$ cat src/rtl/trace_capture_if.sv
// trace_capture_if: commit stream, trace read port and status bundle
// shared between a core-side producer/consumer and the trace capture buffer.
interface trace_capture_if #(
  parameter int XLEN  = 32,
  parameter int DEPTH = 16,
  parameter int CNT_W = 32
);
  localparam int CW = $clog2(DEPTH) + 1;

  // Commit stream from the core
  logic            commit_valid;
  logic [XLEN-1:0] commit_pc;
  logic [31:0]     commit_inst;
  logic            commit_wb_en;
  logic [4:0]      commit_wb_addr;
  logic [XLEN-1:0] commit_wb_data;
  logic            exit_in;

  // Trigger configuration
  logic            trig_en;
  logic [XLEN-1:0] trig_pc;

  // Show-ahead read port
  logic            rd_ready;
  logic            rd_valid;
  logic [XLEN-1:0] rd_pc;
  logic [31:0]     rd_inst;
  logic            rd_wb_en;
  logic [4:0]      rd_wb_addr;
  logic [XLEN-1:0] rd_wb_data;

  // Status
  logic [CW-1:0]    count;
  logic             overflow;
  logic [1:0]       state;
  logic [CNT_W-1:0] retire_cnt;

  modport master (
    output commit_valid, commit_pc, commit_inst, commit_wb_en, commit_wb_addr,
           commit_wb_data, exit_in, trig_en, trig_pc, rd_ready,
    input  rd_valid, rd_pc, rd_inst, rd_wb_en, rd_wb_addr, rd_wb_data,
           count, overflow, state, retire_cnt
  );

  modport slave (
    input  commit_valid, commit_pc, commit_inst, commit_wb_en, commit_wb_addr,
           commit_wb_data, exit_in, trig_en, trig_pc, rd_ready,
    output rd_valid, rd_pc, rd_inst, rd_wb_en, rd_wb_addr, rd_wb_data,
           count, overflow, state, retire_cnt
  );
endinterface

$ cat src/rtl/trace_capture.sv
// trace_capture: circular buffer of retired-instruction records with a
// pc-match start trigger, freeze on core exit, and wrap or stop-on-full
// behaviour. Entries drain oldest-first through a show-ahead valid/ready port.
module trace_capture #(
  parameter int XLEN  = 32,
  parameter int DEPTH = 16,
  parameter bit WRAP  = 1'b1,
  parameter int CNT_W = 32
) (
  input logic            clk,
  input logic            rst_n,
  trace_capture_if.slave bus
);
  localparam int AW = $clog2(DEPTH);
  localparam int CW = AW + 1;

  typedef enum logic [1:0] {
    S_IDLE    = 2'd0,
    S_CAPTURE = 2'd1,
    S_FROZEN  = 2'd2
  } state_e;

  typedef struct packed {
    logic [XLEN-1:0] pc;
    logic [31:0]     inst;
    logic            wb_en;
    logic [4:0]      wb_addr;
    logic [XLEN-1:0] wb_data;
  } entry_t;

  entry_t           r_mem [DEPTH];
  state_e           r_state;
  logic [AW-1:0]    r_wr_ptr;
  logic [AW-1:0]    r_rd_ptr;
  logic [CW-1:0]    r_count;
  logic             r_overflow;
  logic [CNT_W-1:0] r_retire_cnt;

  logic   w_trig_fire;
  logic   w_push;
  logic   w_pop;
  logic   w_empty;
  logic   w_full;
  logic   w_lost;
  logic   w_write;
  logic   w_advance_rd;
  entry_t w_entry;
  entry_t w_head;

  // Trigger fires on a matching commit, or on any commit when the trigger is off
  assign w_trig_fire = bus.commit_valid && (!bus.trig_en || (bus.commit_pc == bus.trig_pc));
  // FROZEN never pushes; IDLE pushes only the triggering commit itself
  assign w_push  = bus.commit_valid &&
                   ((r_state == S_CAPTURE) || ((r_state == S_IDLE) && w_trig_fire));
  assign w_empty = (r_count == '0);
  assign w_full  = (r_count == CW'(DEPTH));
  assign w_pop   = !w_empty && bus.rd_ready;
  // A push into a full buffer with no pop loses either the oldest or the new entry
  assign w_lost       = w_push && w_full && !w_pop;
  assign w_write      = w_push && (!w_lost || WRAP);
  // The read pointer also moves when wrap mode overwrites the oldest entry
  assign w_advance_rd = w_pop || (w_lost && WRAP);

  assign w_entry = '{pc:      bus.commit_pc,
                     inst:    bus.commit_inst,
                     wb_en:   bus.commit_wb_en,
                     wb_addr: bus.commit_wb_addr,
                     wb_data: bus.commit_wb_data};

  // Entry storage: written on accepted pushes only
  // NOTE: the storage array has no reset; occupancy lives in r_count, so stale
  // contents are never visible and the array can map onto plain RAM.
  always_ff @(posedge clk) begin
    if (w_write) r_mem[r_wr_ptr] <= w_entry;
  end

  // Capture FSM: IDLE -> CAPTURE on trigger, IDLE/CAPTURE -> FROZEN on exit
  // NOTE: every clocked block uses non-blocking assignments so all registers
  // update from the same pre-edge values regardless of evaluation order.
  always_ff @(posedge clk or negedge rst_n) begin
    if (!rst_n) begin
      r_state <= S_IDLE;
    end else begin
      case (r_state)
        S_IDLE: begin
          if (bus.exit_in)  r_state <= S_FROZEN;
          else if (w_trig_fire) r_state <= S_CAPTURE;
        end
        S_CAPTURE: begin
          if (bus.exit_in) r_state <= S_FROZEN;
        end
        default: r_state <= S_FROZEN;
      endcase
    end
  end

  // Pointers, occupancy and sticky overflow flag
  always_ff @(posedge clk or negedge rst_n) begin
    if (!rst_n) begin
      r_wr_ptr   <= '0;
      r_rd_ptr   <= '0;
      r_count    <= '0;
      r_overflow <= 1'b0;
    end else begin
      if (w_write)      r_wr_ptr <= r_wr_ptr + AW'(1);
      if (w_advance_rd) r_rd_ptr <= r_rd_ptr + AW'(1);
      if (w_write && !w_advance_rd)      r_count <= r_count + CW'(1);
      else if (w_advance_rd && !w_write) r_count <= r_count - CW'(1);
      if (w_lost) r_overflow <= 1'b1;
    end
  end

  // Saturating count of retirements seen before the freeze
  always_ff @(posedge clk or negedge rst_n) begin
    if (!rst_n) begin
      r_retire_cnt <= '0;
    end else if (bus.commit_valid && (r_state != S_FROZEN) && (r_retire_cnt != '1)) begin
      r_retire_cnt <= r_retire_cnt + CNT_W'(1);
    end
  end

  // Head view reads as zero whenever the buffer is empty
  assign w_head = w_empty ? '0 : r_mem[r_rd_ptr];

  assign bus.rd_valid   = !w_empty;
  assign bus.rd_pc      = w_head.pc;
  assign bus.rd_inst    = w_head.inst;
  assign bus.rd_wb_en   = w_head.wb_en;
  assign bus.rd_wb_addr = w_head.wb_addr;
  assign bus.rd_wb_data = w_head.wb_data;
  assign bus.count      = r_count;
  assign bus.overflow   = r_overflow;
  assign bus.state      = r_state;
  assign bus.retire_cnt = r_retire_cnt;
endmodule
$ cat src/flat_wrapper.sv
// flat-port wrapper written by rule: the top's interface ports become plain ports
module trace_capture_flat 
#(
  parameter int XLEN  = 32,
  parameter int DEPTH = 16,
  parameter bit WRAP  = 1'b1,
  parameter int CNT_W = 32
)
  (clk, rst_n, bus_commit_valid, bus_commit_pc, bus_commit_inst, bus_commit_wb_en, bus_commit_wb_addr, bus_commit_wb_data, bus_exit_in, bus_trig_en, bus_trig_pc, bus_rd_ready, bus_rd_valid, bus_rd_pc, bus_rd_inst, bus_rd_wb_en, bus_rd_wb_addr, bus_rd_wb_data, bus_count, bus_overflow, bus_state, bus_retire_cnt);
  trace_capture_if #(.XLEN(XLEN), .DEPTH(DEPTH), .CNT_W(CNT_W)) bus_i ();
  input logic clk;
  input logic rst_n;
  input wire logic [$bits(bus_i.commit_valid)-1:0] bus_commit_valid;
  input wire logic [$bits(bus_i.commit_pc)-1:0] bus_commit_pc;
  input wire logic [$bits(bus_i.commit_inst)-1:0] bus_commit_inst;
  input wire logic [$bits(bus_i.commit_wb_en)-1:0] bus_commit_wb_en;
  input wire logic [$bits(bus_i.commit_wb_addr)-1:0] bus_commit_wb_addr;
  input wire logic [$bits(bus_i.commit_wb_data)-1:0] bus_commit_wb_data;
  input wire logic [$bits(bus_i.exit_in)-1:0] bus_exit_in;
  input wire logic [$bits(bus_i.trig_en)-1:0] bus_trig_en;
  input wire logic [$bits(bus_i.trig_pc)-1:0] bus_trig_pc;
  input wire logic [$bits(bus_i.rd_ready)-1:0] bus_rd_ready;
  output wire logic [$bits(bus_i.rd_valid)-1:0] bus_rd_valid;
  output wire logic [$bits(bus_i.rd_pc)-1:0] bus_rd_pc;
  output wire logic [$bits(bus_i.rd_inst)-1:0] bus_rd_inst;
  output wire logic [$bits(bus_i.rd_wb_en)-1:0] bus_rd_wb_en;
  output wire logic [$bits(bus_i.rd_wb_addr)-1:0] bus_rd_wb_addr;
  output wire logic [$bits(bus_i.rd_wb_data)-1:0] bus_rd_wb_data;
  output wire logic [$bits(bus_i.count)-1:0] bus_count;
  output wire logic [$bits(bus_i.overflow)-1:0] bus_overflow;
  output wire logic [$bits(bus_i.state)-1:0] bus_state;
  output wire logic [$bits(bus_i.retire_cnt)-1:0] bus_retire_cnt;
  assign bus_i.commit_valid = bus_commit_valid;
  assign bus_i.commit_pc = bus_commit_pc;
  assign bus_i.commit_inst = bus_commit_inst;
  assign bus_i.commit_wb_en = bus_commit_wb_en;
  assign bus_i.commit_wb_addr = bus_commit_wb_addr;
  assign bus_i.commit_wb_data = bus_commit_wb_data;
  assign bus_i.exit_in = bus_exit_in;
  assign bus_i.trig_en = bus_trig_en;
  assign bus_i.trig_pc = bus_trig_pc;
  assign bus_i.rd_ready = bus_rd_ready;
  assign bus_rd_valid = bus_i.rd_valid;
  assign bus_rd_pc = bus_i.rd_pc;
  assign bus_rd_inst = bus_i.rd_inst;
  assign bus_rd_wb_en = bus_i.rd_wb_en;
  assign bus_rd_wb_addr = bus_i.rd_wb_addr;
  assign bus_rd_wb_data = bus_i.rd_wb_data;
  assign bus_count = bus_i.count;
  assign bus_overflow = bus_i.overflow;
  assign bus_state = bus_i.state;
  assign bus_retire_cnt = bus_i.retire_cnt;
  trace_capture #(.XLEN(XLEN), .DEPTH(DEPTH), .WRAP(WRAP), .CNT_W(CNT_W)) u_core (.clk(clk), .rst_n(rst_n), .bus(bus_i));
endmodule
$ cat config.mk
export PLATFORM = ihp-sg13g2
export DESIGN_NAME = trace_capture_flat
export DESIGN_NICKNAME = d
export VERILOG_FILES = /design/src/rtl/trace_capture_if.sv /design/src/rtl/trace_capture.sv /design/src/flat_wrapper.sv
export SDC_FILE = /design/constraint.sdc
export NUM_CORES = 2
export LEC_CHECK = 0
export BUFFER_PORTS_ARGS = -buffer_cell sg13g2_buf_2
export CORE_MARGIN = 20
export CORE_UTILIZATION = 61
export CTS_CLUSTER_SIZE = 6
export DETAILED_ROUTE_END_ITERATION = 8
export PLACE_DENSITY = 0.9
export SLEW_MARGIN = 15
export SYNTH_ARGS = -nofsm -noshare
export SYNTH_HDL_FRONTEND = slang
export SYNTH_SLANG_ARGS = --single-unit
$ cat constraint.sdc
create_clock -name clk -period 2.2 [get_ports clk]
set_clock_uncertainty 0.15 [all_clocks]
set_input_delay 0.33 -clock clk [delete_from_list [all_inputs] [get_ports clk]]
set_output_delay 0.33 -clock clk [all_outputs]
set_load 0.05 [all_outputs]
==> flow_metrics.py <==
metrics = {
    "setup_path": {
        "end_kind": "output port",
        "path_common_cell": "buf_16",
        "path_buf_inv": 5,
        "slowest_delay_ns": 0.32,
        "cp.arrival_ns": 1.83,
        "crit_required_ns": 1.72,
        "crit_chain": "buf_16 > buf_16 > buf_16 > buf_16 > mux4_1 > mux4_1 > and2_2 > buf_8",
        "crit_type": "flip-flop to output port",
        "path_delay_family": "multiplexers",
        "worstPathMaxFanout": 8,
        "start_kind": "flip-flop",
        "crit_slowest_cell": "mux4_1",
    },
    "cells_and_area": {
        "nets": 7607,
        "layout_commonest_cell": "dfrbpq_1",
        "final_area_um2": 189000,
        "drive_gt1_frac": 0.181,
        "syn2layout_area_growth_pct": 32.0,
        "antennaDiodeCount": 0,
        "final_cell_mix": "dfrbpq_1 (1673), mux2_1 (1639), tiehi (1632)",
    },
    "clock_network": {
        "htreeDepth": 6,
        "clk_latency_ns": 0.45,
        "cts_tree": "built",
        "cts_root_buf": "buf_16",
        "cts_buffer_depth": 4,
        "path_clk_slew_ns": 0.02,
        "cts_sinks": 1680,
        "cts_made_buffers": 361,
    },
    "die": {
        "die_x_um": 524,
        "design.die.area_um2": 275000,
        "rows": 127,
        "ios": 283,
        "initial_core_util": 0.616,
        "tap_cells": 0,
        "coreArea_um2": 232000,
        "die_y_um": 524,
    },
    "run_status": {
        "status": "finished with violations",
        "violations": "max-fanout violations, negative setup slack",
    },
    "place": {
        "detailed_place.area_um2": 163000,
        "io_buffer_count": 282,
        "gp_congestion": 0.512,
        "dp_hpwl_um": 201000,
    },
    "routing": {
        "avgViaCountPerCell": 7.84,
        "postRouteAntennaNets": 0,
        "dr_total_vias": 58843,
        "wirelength_um": 429000,
        "drc": 0,
        "drtIter0Drc": 6665,
        "drt-pass1-iter-count": 6,
        "wl_per_cell_um": 57.1,
    },
    "timing": {
        "finalCriticalPeriod_ns": 2.31,
        "setup_violations": 93,
        "finalHoldViolations": 0,
        "drv_fanout": 1,
        "drv_slew": 0,
        "fmax_mhz": 432,
        "slew_headroom": 0.867,
        "finalCritPeriodShare": 1.05,
        "rsz0062_at_grt": "yes",
        "tightestPinTransition_ns": 0.333,
        "setup_slack_ns": -0.113,
    },
    "power": {
        "totalPowerFinal_uw": 105000,
        "irDropWorstVdd_uv": 14700,
        "power_per_cell_area_nw_per_um2": 555,
        "leakage_uw": 4.94,
    },
    "global_routing": {
        "grt_pass1_wl_um": 542000,
        "grt_pass1_vias": 55758,
        "grtUsageTotal": 0.176,
        "grt_max_degree": 17,
        "antenna_found_initial": 5,
        "gr-total-overflow": 0,
    },
    "yosys": {
        "ys_seq_area_frac": 0.575,
        "synth-seq-cells": 1680,
        "synthCells": 4713,
        "synth_area_per_cell_um2": 30.4,
        "synth-xor-area-share": 0.00690,
        "yosys.area_share.simple": 0.0151,
        "synthFlopType": "dfrbpq_1",
        "synthMuxAreaShare": 0.344,
        "synth_comb_area_leader": "multiplexers",
        "synthDistinctLibCells": 34,
        "yosysWarningCount": 1,
        "synth_compound_area_frac": 0.00127,
        "synthesis.area_um2": 143000,
    },
    "flow_run": {
        "cap_violations": 0,
    },
    "hold_path": {
        "hold_path.class": "input port to flip-flop",
    },
}
tightest hold or removal path: cells and delay by family:
family | cells | cell delay, ns
mux | 1 | 0.14
buf+inv | 2 | 0.22
synth_stat cells (2+ instances only):
cell / count / area, µm²
nand4_1: 20 / 218
nor3_1: 6 / 54.4
nor4_2: 4 / 87.1
xor2_1: 9 / 131
or2_1: 4 / 36.3
buf_16: 27 / 1220
buf_4: 43 / 624
nor2b_1: 8 / 72.6
nand2_1: 16 / 116
nand2b_1: 6 / 54.4
a21oi_1: 5 / 45.4
buf_2: 12 / 109
inv_1: 13 / 70.8
nand3_1: 12 / 109
mux2_1: 1639 / 29700
buf_8: 168 / 3960
nor2_1: 11 / 79.8
buf_1: 312 / 2260
and2_1: 114 / 1030
o21ai_1: 5 / 45.4
and3_1: 10 / 127
a21o_1: 4 / 50.8
nor3_2: 3 / 49.0
xnor2_1: 59 / 856
dfrbpq_1: 1680 / 82300
mux4_1: 510 / 19400
nor2b_2: 2 / 25.4
and4_1: 5 / 72.6
final cells by class:
type                       count  area [µm²]
inverter                      13        72.6
tie                         1632       11800
sequential                  1680       82300
fill                        5791       43400
timing repair buffer        1322       23900
multi-input combinational   2457       52600
clock buffer                 401       18200
what timing repair did:
| item | in CTS | in global routing |
|---|---|---|
| endpoints found under the setup margin | 126 | 114 |
| endpoints found under the hold margin | 220 | 0 |
| setup buffers | 32 | 57 |
| gates resized for setup | 510 | 182 |
| pin swaps | 36 | 45 |
| hold buffers | 78 | 0 |
stage by stage:
step | instances | hold WS [ns] | setup TNS [ns] | setup WS [ns] | utilization
2_1_floorplan | 6344 | 0.148 | 0 | 0.254 | -
3_3_place_gp | 6947 | 0.126 | -332.89 | -0.296 | 0.702
3_5_place_dp | 6948 | 0.125 | -322.40 | -0.687 | 0.702
4_1_cts | 7459 | 0.00290 | -11.88 | -0.177 | 0.804
5_1_grt | 7505 | -0.0242 | -23.06 | -0.307 | 0.813
6_report | 7505 | 0.119 | -4.00 | -0.113 | 0.813
final timing paths:
path                       cells past startpoint                      start                   endpoint  slack (ns)
setup reg to reg                               7   u_core.bus.retire_cnt[2]  u_core.bus.retire_cnt[26]        0.13
min in group asynchronous                      2                      rst_n   u_core.bus.retire_cnt[1]        0.41
max in group asynchronous                      4                      rst_n  u_core.bus.retire_cnt[17]        0.85
setup / recovery                               8         u_core.r_rd_ptr[0]              bus_rd_pc[30]       -0.11
hold / removal                                 3        bus_commit_inst[24]        u_core.r_mem[3][62]        0.12
hold reg to reg                                1  u_core.bus.retire_cnt[18]  u_core.bus.retire_cnt[18]        0.16
layer usage:
metal   track usage  routed length [µm]  up-vias  part of all wire
Metal1            -                   -    23301                 -
Metal2        0.476              222000    30449              0.52
Metal3        0.229              151000     5036              0.35
Metal4       0.0266               55500       57              0.13
Metal5            0                 454        -            0.0011
state kept, by name, indices dropped and copies added (netlist names):
name,cells
u_core.r_mem,1632
u_core.bus.retire_cnt,32
u_core.r_rd_ptr,4
u_core.r_wr_ptr,4
u_core.bus.state,2
u_core.bus.count,5
u_core.bus.overflow,1
power breakdown:
group	total (µW)	internal (µW)	switching [µW]
clock network	39000	26500	12500
logic	23600	15300	8290
registers	42300	42000	297
total	105000	83800	21100
cell families after synthesis:
logic type,after synthesis
AND/OR/NAND/NOR,223
other,1
AO/OA/AOI/OAI,17
buffers and inverters,575
multiplexers,2149
XOR/XNOR,68
flip-flops,1680
Note: power is estimated with default switching activity, not from simulation.
